File: src/rtl/ste_arb_pkg.sv
// Shared widths and the pipeline tag type for the short-time-energy arbiter.
package ste_arb_pkg;
  localparam int DATA_WIDTH = 16;
  localparam int SUM_WIDTH  = 31;
  localparam int SQ_ADDR_W  = 7;
  localparam int SQ_WIDTH   = 15;
  localparam int TAG_CH_W   = 4;

  typedef struct packed {
    logic                valid;
    logic [TAG_CH_W-1:0] ch;
  } pipe_tag_t;
endpackage

File: src/rtl/square_lut.sv
// Registered 7-bit squarer shared by all channels; one-cycle latency, clock enable.
module square_lut
  import ste_arb_pkg::*;
(
  input  logic                 clk,
  input  logic                 reset,
  input  logic                 en_i,
  input  logic [SQ_ADDR_W-1:0] addr_i,
  output logic [SQ_WIDTH-1:0]  q_o
);
  logic [SQ_WIDTH-1:0] a_ext;
  logic [SQ_WIDTH-1:0] sq_q;

  assign a_ext = SQ_WIDTH'(addr_i);

  always_ff @(posedge clk or posedge reset) begin
    if (reset)     sq_q <= '0;
    else if (en_i) sq_q <= a_ext * a_ext;
  end

  assign q_o = sq_q;
endmodule

File: src/rtl/ste_arbiter.sv
// Round-robin arbiter feeding a shared squares lookup into per-channel energy windows.
// Optional STE_THRESH_EN adds a per-channel activity flag on each completion.
module ste_arbiter #(
  parameter int DATA_WIDTH  = ste_arb_pkg::DATA_WIDTH,
  parameter int NUM_CH      = 4,
  parameter int WINDOW_SIZE = 64,
  parameter int SUM_WIDTH   = ste_arb_pkg::SUM_WIDTH,
  parameter int THRESHOLD   = 100000,
  localparam int CH_W  = (NUM_CH > 1) ? $clog2(NUM_CH) : 1,
  localparam int CNT_W = (WINDOW_SIZE > 1) ? $clog2(WINDOW_SIZE) : 1
) (
  input  logic                         clk,
  input  logic                         reset,
  input  logic                         clear,
  input  logic [NUM_CH*DATA_WIDTH-1:0] ch_data,
  input  logic [NUM_CH-1:0]            ch_valid,
  output logic [NUM_CH-1:0]            ch_ready,
  output logic [SUM_WIDTH-1:0]         ste_out,
  output logic [CH_W-1:0]              ste_ch,
  output logic                         ste_valid,
  output logic [NUM_CH-1:0]            ste_active
);
  import ste_arb_pkg::*;

  // S0: grant and lookup address
  logic [CH_W-1:0]       ptr_q, ptr_d;
  logic [NUM_CH-1:0]     gnt;
  logic [CH_W-1:0]       gnt_idx;
  logic                  any_gnt;
  logic [DATA_WIDTH-1:0] smp, mag;
  logic [SQ_ADDR_W-1:0]  lut_addr;
  int                    idx;

  always_comb begin
    gnt     = '0;
    gnt_idx = '0;
    any_gnt = 1'b0;
    smp     = '0;
    idx     = 0;
    for (int i = 0; i < NUM_CH; i++) begin
      idx = int'(ptr_q) + i;
      if (idx >= NUM_CH) idx = idx - NUM_CH;
      if (!any_gnt && ch_valid[idx]) begin
        any_gnt   = 1'b1;
        gnt[idx]  = 1'b1;
        gnt_idx   = CH_W'(idx);
        smp       = ch_data[idx*DATA_WIDTH +: DATA_WIDTH];
      end
    end
    if (reset || clear) begin
      gnt     = '0;
      any_gnt = 1'b0;
    end
  end

  assign ch_ready = gnt;
  assign ptr_d    = !any_gnt ? ptr_q :
                    (gnt_idx == CH_W'(NUM_CH-1)) ? '0 : gnt_idx + 1'b1;

  // Most negative sample has no positive twin; pin it to the largest magnitude.
  assign mag = !smp[DATA_WIDTH-1] ? smp :
               (smp == {1'b1, {(DATA_WIDTH-1){1'b0}}}) ? {1'b0, {(DATA_WIDTH-1){1'b1}}} : -smp;
  assign lut_addr = mag[DATA_WIDTH-2 -: SQ_ADDR_W];

  logic unused_mag;
  assign unused_mag = ^{mag[DATA_WIDTH-1], mag[DATA_WIDTH-2-SQ_ADDR_W:0]};

  // S1: registered square (inside the LUT) plus channel tag
  logic [SQ_WIDTH-1:0] lut_q, sq2_q;
  pipe_tag_t           s1_q, s1_d, s2_q, s2_d;

  square_lut u_lut (
    .clk    (clk),
    .reset  (reset),
    .en_i   (any_gnt),
    .addr_i (lut_addr),
    .q_o    (lut_q)
  );

  assign s1_d = '{valid: any_gnt, ch: TAG_CH_W'(gnt_idx)};
  assign s2_d = '{valid: s1_q.valid && !clear, ch: s1_q.ch};

  // S2: accumulate; the window's last sample reports and restarts the channel
  logic [NUM_CH-1:0][SUM_WIDTH-1:0] acc_q, acc_d;
  logic [NUM_CH-1:0][CNT_W-1:0]     cnt_q, cnt_d;
  logic [SUM_WIDTH-1:0]             sel_acc, sum_sat;
  logic [SUM_WIDTH:0]               sum_w;
  logic [CNT_W-1:0]                 sel_cnt;
  logic                             fire, last;

  always_comb begin
    sel_acc = '0;
    sel_cnt = '0;
    for (int c = 0; c < NUM_CH; c++) begin
      if (s2_q.ch == TAG_CH_W'(c)) begin
        sel_acc = acc_q[c];
        sel_cnt = cnt_q[c];
      end
    end
    sum_w   = {1'b0, sel_acc} + (SUM_WIDTH+1)'(sq2_q);
    sum_sat = sum_w[SUM_WIDTH] ? '1 : sum_w[SUM_WIDTH-1:0];
    last    = (sel_cnt == CNT_W'(WINDOW_SIZE-1));
    fire    = s2_q.valid && !clear;
    acc_d   = acc_q;
    cnt_d   = cnt_q;
    for (int c = 0; c < NUM_CH; c++) begin
      if (clear) begin
        acc_d[c] = '0;
        cnt_d[c] = '0;
      end else if (fire && s2_q.ch == TAG_CH_W'(c)) begin
        acc_d[c] = last ? '0 : sum_sat;
        cnt_d[c] = last ? '0 : sel_cnt + 1'b1;
      end
    end
  end

  logic [SUM_WIDTH-1:0] ste_out_q;
  logic [CH_W-1:0]      ste_ch_q;
  logic                 ste_valid_q;

  always_ff @(posedge clk or posedge reset) begin
    if (reset) begin
      ptr_q       <= '0;
      s1_q        <= '0;
      s2_q        <= '0;
      sq2_q       <= '0;
      acc_q       <= '0;
      cnt_q       <= '0;
      ste_out_q   <= '0;
      ste_ch_q    <= '0;
      ste_valid_q <= 1'b0;
    end else begin
      ptr_q       <= ptr_d;
      s1_q        <= s1_d;
      s2_q        <= s2_d;
      sq2_q       <= lut_q;
      acc_q       <= acc_d;
      cnt_q       <= cnt_d;
      ste_valid_q <= fire && last;
      if (fire && last) begin
        ste_out_q <= sum_sat;
        ste_ch_q  <= CH_W'(s2_q.ch);
      end
    end
  end

  assign ste_out   = ste_out_q;
  assign ste_ch    = ste_ch_q;
  assign ste_valid = ste_valid_q;

`ifdef STE_THRESH_EN
  logic [NUM_CH-1:0] act_q;

  always_ff @(posedge clk or posedge reset) begin
    if (reset)     act_q <= '0;
    else if (clear) act_q <= '0;
    else if (fire && last) begin
      for (int c = 0; c < NUM_CH; c++)
        if (s2_q.ch == TAG_CH_W'(c)) act_q[c] <= (sum_sat > SUM_WIDTH'(THRESHOLD));
    end
  end

  assign ste_active = act_q;
`else
  logic [31:0] unused_thresh;
  assign unused_thresh = THRESHOLD;
  assign ste_active    = '0;
`endif
endmodule

File: config.mk
export PLATFORM = ihp-sg13g2
export DESIGN_NAME = ste_arbiter
export DESIGN_NICKNAME = d
export VERILOG_FILES = /design/src/rtl/ste_arb_pkg.sv /design/src/rtl/square_lut.sv /design/src/rtl/ste_arbiter.sv
export SDC_FILE = /design/constraint.sdc
export NUM_CORES = 1
export LEC_CHECK = 0
export ABC_CLOCK_PERIOD_IN_PS = 5300
export BUFFER_PORTS_ARGS = -buffer_cell sg13g2_buf_2
export CAP_MARGIN = 20
export CORE_MARGIN = 20
export CORE_UTILIZATION = 55
export DETAILED_ROUTE_END_ITERATION = 10
export PLACE_DENSITY = 0.82
export SLEW_MARGIN = 20
export SYNTH_ARGS = -nofsm -noshare
export SYNTH_HDL_FRONTEND = slang
export SYNTH_SLANG_ARGS = --single-unit
export TNS_END_PERCENT = 1
File: constraint.sdc
create_clock -name clk -period 5.3 [get_ports clk]
set_input_delay 0.53 -clock clk [delete_from_list [all_inputs] [get_ports clk]]
set_output_delay 0.53 -clock clk [all_outputs]
set_load 0.02 [all_outputs]
==> results of run 1 <==
-- registers in the layout, indices dropped and copies added, names as in the netlist --
| register | count |
|---|---|
| acc_q | 124 |
| cnt_q | 24 |
| ptr_q | 2 |
| s1_q | 3 |
| s2_q | 3 |
| sq2_q | 13 |
| ste_ch | 2 |
| ste_out | 31 |
| ste_valid | 1 |
| u_lut.q_o | 13 |
-- critical path, stage by stage, from the launching register on --
cell and delay (ps):
dfrbpq_1 180, buf_1 200, buf_1 210, inv_1 170, buf_1 190, a21oi_2 190, o21ai_1 120, and4_1 180
nor4_1 380, nand3_1 180, a22oi_1 170, buf_1 220, nand3_1 130, xnor2_1 180, xnor2_1 130, a22oi_1 180
xor2_1 210, nor4_2 190, and3_1 170, and2_1 90, o21ai_1 50
-- how the worst min path moves through the flow --
stage | to | slack, ps | cells past startpoint
CTS | s2_q[1] | 190 | 0
global placement | s2_q[0] | 190 | 0
global route | s2_q[1] | 190 | 0
detailed placement | s2_q[1] | 190 | 0
finish | s2_q[1] | 190 | 0
floorplan | s2_q[0] | 180 | 0
-- per-stage QoR --
stage          utilization  power [W]  std cells  hold WS (ps)
2_1_floorplan            -    0.00378       1439           184
3_3_place_gp         0.587    0.00403       1538           186
3_5_place_dp         0.587    0.00407       1538           186
4_1_cts              0.621    0.00534       1571           193
5_1_grt              0.621    0.00557       1571           195
6_report             0.621    0.00536       1571           192
-- cell usage after synthesis (all sizes together) --
cell type and number:
nor4 21, inv 39, o21ai 163, a21oi 75, mux2 51, or4 7
a22oi 67, nor2b 16, nand2b 25, mux4 38, nand3 44, a21o 27
and4 5, nand4 16, or3 9, and2 49, a221oi 16, and3 14
nor2 104, xor2 19, nand3b 10, buf 141, dfrbpq 216, or2 25
nand2 168, tielo 1, nor3 29, xnor2 41
-- final cells by class --
class,instances,share of cell area
sequential,216,0.413
clock buffer,33,0.0542
tie,4,0.00113
multi-input combinational,1039,0.447
inverter,39,0.00843
timing repair buffer,240,0.0757
-- report_power, final --
part | internal [W] | switching (W)
Clock | 0.000832 | 0.000445
Combinational | 0.000701 | 0.000938
Sequential | 0.00239 | 0.0000551
Total | 0.00392 | 0.00144
-- routing by layer --
metal | track usage | part of all wire
Metal4 | 0.00435 | 0.056
Metal3 | 0.150 | 0.42
Metal5 | 0.000509 | 0.0022
Metal2 | 0.259 | 0.52
-- cell families after synthesis --
kind of cell,after synthesis,share of synthesized area
AO/OA/AOI/OAI,348,0.148
XOR/XNOR,60,0.0372
AND/OR/NAND/NOR,542,0.202
buffers and inverters,180,0.0596
other,1,0.000310
multiplexers,89,0.101
flip-flops,216,0.451
==> summary.txt, run 1 <==
Global route
  – Gr ovfl total: 0
  – Global-route wire length before repair: 74700 um
  – Initial antenna violation count: 0
  – Total GRT Usage: 0.101
  – Pin count of the biggest net entering global routing: 9
  – Vias in the first global route: 10958

Drt
  – Final wirelength: 47600 um
  – Wire length on Metal4: 2650 um
  – Routed Antenna Nets: 0
  – Routed length per instance: 30.3 um
  – Vias: 11196
  – Metal2 wire length: 24800 um
  – Vias per std cell: 7.13
  – Iteration-0 DRC Markers: 825
  – DRC Markers: 0
  – Metal3 WL: 20000 um
  – Drt pass-1 iters: 5

Worst setup path
  – CP arrival: 4020 ps
  – Setup crit end: u_lut.q_o[11]
  – Worst path required time: 5470 ps
  – Setup crit start: ptr_q[1]
  – Startpoint types: register
  – Crit path kind: register to register
  – Reg2Reg Setup Slack: 1450 ps
  – RR Startpoint: ptr_q[1]
  – Worst Setup End Kind: register
  – Reg2Reg Depth: 20
  – Critical path fanouts, max: 8
  – Worst reg2reg path endpoint: u_lut.q_o[11]

Floorplanning
  – Initial Util: 0.568
  – Die W: 246 um
  – DIE AREA: 0.0607 sq mm
  – Die height: 246 um
  – Core ar.: 0.0413 sq mm
  – I/O pin cnt: 113
  – Core Rows: 53
  – Tapcells: 0

Logic synthesis
  – Synth Instances: 1436
  – Area leader, netlist: dfrbpq_1
  – Sequential area share after synthesis: 0.451
  – Most area-consuming cells after synthesis: dfrbpq_1, o21ai_1, mux4_1, nand2_1, mux2_1
  – Yosys top cell area share: 0.451
  – Yosys warning count: 1
  – Synth unique cells: 38
  – Mapped Avg Cell Area: 16.3 sq um
  – Synth Register Bits: 216
  – Cell area after synthesis: 0.0234 sq mm

Timing
  – Relative slew margins: 0.780
  – F_max: 0.260 GHz
  – Least-Margin Pin Slew: 551 ps
  – Final hold vios: 0
  – Pins over their fanout limit: 0
  – Final Skew: 5.14 ps
  – Slew Viols, Final: 0
  – Tmin final: 3850 ps
  – TNS Setup: 0 ps
  – Fin worst setup slack: 1450 ps
  – Unrepaired setup endpoints after global routing: false
  – Final period utilization: 0.727
  – Setup violators final: 0

Status
  – Outcome: complete, no violations

Pwr
  – Leakage: 1130 nW
  – Worst VDD drop: 3.97 mV
  – Pwr Density: 209 mW/mm^2

Layout
  – Layout net count: 1643
  – Ratio of cells with drive above 1 in the final layout: 0.0974
  – Most common cell after layout, fill and taps aside: dfrbpq_1
  – Seq. cell area: 0.0106 sq mm
  – Commonest non-fill, non-tap cells in the layout: dfrbpq_1, nand2_1, o21ai_1
  – Multi-input logic area: 0.0115 sq mm
  – Final instance area: 0.0256 sq mm
  – Layout area overhead: 9.24%
  – FILL cells: 2035
  – Antenna diode count: 0

Placement
  – Gpl congestion: 0.533
  – Post-DP Area: 0.0242 sq mm
  – Detailed placement HPWL: 37200 um
  – Place WS: 1330 ps
  – PortBufs: 108

Min path
  – Hold wc startpoint: s1_q[1]
  – Worst min path class: register to register

Clock tree
  – Clock sink count: 216
  – CTS H-Tree Depth: 2
  – Maximum buffer depth of the clock tree: 3
  – Setup Buffers After CTS: 0
  – Clock Latency Late Sink: 300 ps
  – CTS tree: done
  – Hold buffers post-CTS: 0
  – Total CTS buffers: 32
  – Root buf cell: buf_8
  – # resized after CTS: 0
  – CTS clk-pin slew, worst paths: 20 ps

Job
  – Max-cap violations: 0
(Power assumes the default switching activity.)
==> inputs of run 2 (changes only) <==
--- a/config.mk
+++ b/config.mk
@@ -5,7 +5,7 @@
 export SDC_FILE = /design/constraint.sdc
 export NUM_CORES = 1
 export LEC_CHECK = 0
-export ABC_CLOCK_PERIOD_IN_PS = 5300
+export ABC_CLOCK_PERIOD_IN_PS = 3200
 export BUFFER_PORTS_ARGS = -buffer_cell sg13g2_buf_2
 export CAP_MARGIN = 20
 export CORE_MARGIN = 20
==> constraint.sdc (replaced) <==
create_clock -name clk -period 3.2 [get_ports clk]
set_input_delay 0.32 -clock clk [delete_from_list [all_inputs] [get_ports clk]]
set_output_delay 0.32 -clock clk [all_outputs]
set_load 0.02 [all_outputs]
==> summary.txt, run 2 (synthesis results as in run 1) <==
Status
  – Outcome: complete, no violations (unchanged)

Layout
  – Layout Cells excl Fill: 1677 (was 1571)
  – Layout area overhead: 13.5% (was 9.24%)
  – Most common cell after layout, fill and taps aside: dfrbpq_1 (unchanged)
  – Max reg flops: 124 (unchanged)
  – Layout net count: 1749 (was 1643)
  – Ratio of cells with drive above 1 in the final layout: 0.121 (was 0.0974)
  – Largest Register: acc_q (unchanged)
  – Finished Core Util: 0.645 (was 0.621)
  – Commonest non-fill, non-tap cells in the layout: dfrbpq_1, buf_1, nand2_1 (was dfrbpq_1, nand2_1, o21ai_1)
  – Antenna diode count: 0 (unchanged)

Drt
  – Vias: 11874 (was 11196)
  – Metal2 wire length: 27000 um (was 24800 um)
  – DRC Markers: 0 (unchanged)
  – Routed Antenna Nets: 0 (unchanged)
  – Metal3 WL: 20700 um (was 20000 um)
  – Vias per std cell: 7.08 (was 7.13)
  – Routed length per instance: 30.1 um (was 30.3 um)
  – Wire length on Metal4: 2760 um (was 2650 um)
  – Final wirelength: 50500 um (was 47600 um)
  – Iteration-0 DRC Markers: 861 (was 825)
  – Drt pass-1 iters: 5 (unchanged)

Clock tree
  – Maximum buffer depth of the clock tree: 3 (unchanged)
  – Total CTS buffers: 32 (unchanged)
  – Hold buffers post-CTS: 0 (unchanged)
  – CTS tree: done (unchanged)
  – CTS clk-pin slew, worst paths: 30 ps (was 20 ps)
  – Root buf cell: buf_8 (unchanged)
  – Clock sink count: 216 (unchanged)
  – Clock Latency Late Sink: 300 ps (about the same)
  – CTS H-Tree Depth: 2 (unchanged)

Timing
  – Final period utilization: 0.979 (was 0.727)
  – F_max: 0.319 GHz (was 0.260 GHz)
  – Setup violators final: 0 (unchanged)
  – Final Skew: 8.79 ps (was 5.14 ps)
  – Slew Viols, Final: 0 (unchanged)
  – Tmin final: 3130 ps (was 3850 ps)
  – Final hold vios: 0 (unchanged)
  – Least-Margin Pin Slew: 545 ps (was 551 ps)
  – Relative slew margins: 0.783 (was 0.780)
  – Pins over their fanout limit: 0 (unchanged)
  – Unrepaired setup endpoints after global routing: true (was false)

Global route
  – Vias in the first global route: 11492 (was 10958)
  – Pin count of the biggest net entering global routing: 9 (unchanged)
  – Total GRT Usage: 0.105 (was 0.101)
  – Global-route wire length before repair: 78400 um (was 74700 um)
  – Initial antenna violation count: 0 (unchanged)
  – Gr ovfl total: 0 (unchanged)

Min path
  – Hold path cells: 0 (unchanged)
  – Hold Path End: s2_q[1] (unchanged)
  – Worst min path class: register to register (unchanged)
  – Hold wc startpoint: s1_q[1] (unchanged)

Floorplanning
  – Tapcells: 0 (unchanged)
  – Die W: 246 um (unchanged)
  – Initial Util: 0.568 (unchanged)
  – Die height: 246 um (unchanged)
  – Core Rows: 53 (unchanged)
  – Core ar.: 0.0413 sq mm (unchanged)
  – I/O pin cnt: 113 (unchanged)
  – DIE AREA: 0.0607 sq mm (unchanged)

Placement
  – Detailed placement HPWL: 39000 um (was 37200 um)
  – Inst Count DP: 1629 (was 1538)
  – Gpl congestion: 0.538 (was 0.533)
  – PortBufs: 108 (unchanged)

Worst setup path
  – Critical path fanouts, max: 8 (unchanged)
  – Worst reg2reg path endpoint: u_lut.q_o[10] (was u_lut.q_o[11])
  – Crit path kind: register to register (unchanged)
  – Reg2Reg Depth: 20 (unchanged)
  – Worst path required time: 3360 ps (was 5470 ps)
  – Worst Setup End Kind: register (unchanged)
  – CP arrival: 3300 ps (was 4020 ps)
  – Startpoint types: register (unchanged)
  – Reg2Reg Setup Slack: 70 ps (was 1450 ps)
  – RR Startpoint: ptr_q[0] (was ptr_q[1])

Job
  – Max-cap violations: 0 (unchanged)

Pwr
  – Worst VDD drop: 12.1 mV (was 3.97 mV)
  – Pwr Density: 345 mW/mm^2 (was 209 mW/mm^2)
  – Leakage: 1090 nW (was 1130 nW)
[run 2: cell count changes in the layout (fill, tap and decap cells not counted), sizes merged]
cell / change
buf: +106
[run 2: power by group]
part | switching, W | total [W] | internal (W)
clock | 0.000748 | 0.00213 | 0.00138
sequential | 0.0000937 | 0.00405 | 0.00396
combinational | 0.00166 | 0.00301 | 0.00135
total | 0.00251 | 0.00919 | 0.00668
[run 2: worst max path at each step]
stage                           start            end  slack (ps)  cells after the start
after floorplan           ch_valid[0]  u_lut.q_o[10]           9                     21
after global placement    ch_data[37]  u_lut.q_o[10]         -40                     19
after detailed placement  ch_valid[0]  u_lut.q_o[10]         -80                     21
after CTS                    ptr_q[0]  u_lut.q_o[10]         0.2                     17
after global routing         ptr_q[0]  u_lut.q_o[11]        -130                     21
final                        ptr_q[0]  u_lut.q_o[10]          70                     20
[run 2: what timing repair did]
item / CTS / global route
gates resized for setup: 0 / 27
setup endpoints to repair: 0 / 112
setup buffers: 0 / 15
[run 2: cell type report]
class | count | area (sq um)
Multi-Input combinational cell | 1039 | 11500
Inverter | 39 | 220
Timing Repair Buffer | 346 | 2840
Sequential cell | 216 | 10600
Tie cell | 4 | 29.0
Clock buffer | 33 | 1390
Fill cell | 1967 | 14600
[run 2: routing by layer]
metal / share of wire / GRT usage / up-vias
Metal1: - / - / 5729
Metal2: 0.54 / 0.281 / 5621
Metal3: 0.41 / 0.153 / 516
Metal4: 0.055 / 0.00157 / 8
Metal5: 0.0011 / 0 / -
[run 2: critical path, cell delays in order (launching register included)]
cell	delay [ps]
dfrbpq_2	240
buf_8	110
nand2b_1	80
a21o_1	90
buf_1	120
nand2_1	90
buf_1	120
a22oi_1	130
nand3_1	130
buf_4	110
nor4_2	210
a221oi_1	220
or4_1	260
o21ai_1	130
o21ai_1	90
a221oi_1	240
nand2_1	150
a21oi_2	100
o21ai_1	150
and3_1	120
nor4_2	120
[run 2: stage by stage]
stage | hold WS (ps) | cell area [sq um] | power (W) | worst slack (ps) | TNS [ps]
CTS | 190 | 26400 | 0.00906 | 0.183 | 0
global placement | 185 | 25000 | 0.00686 | -36.3 | -103
global route | 194 | 26600 | 0.00955 | -131 | -579
detailed placement | 184 | 25000 | 0.00694 | -79.1 | -381
finish | 190 | 26600 | 0.00919 | 67.6 | 0
floorplan | 184 | 23500 | 0.00625 | 9.34 | 0
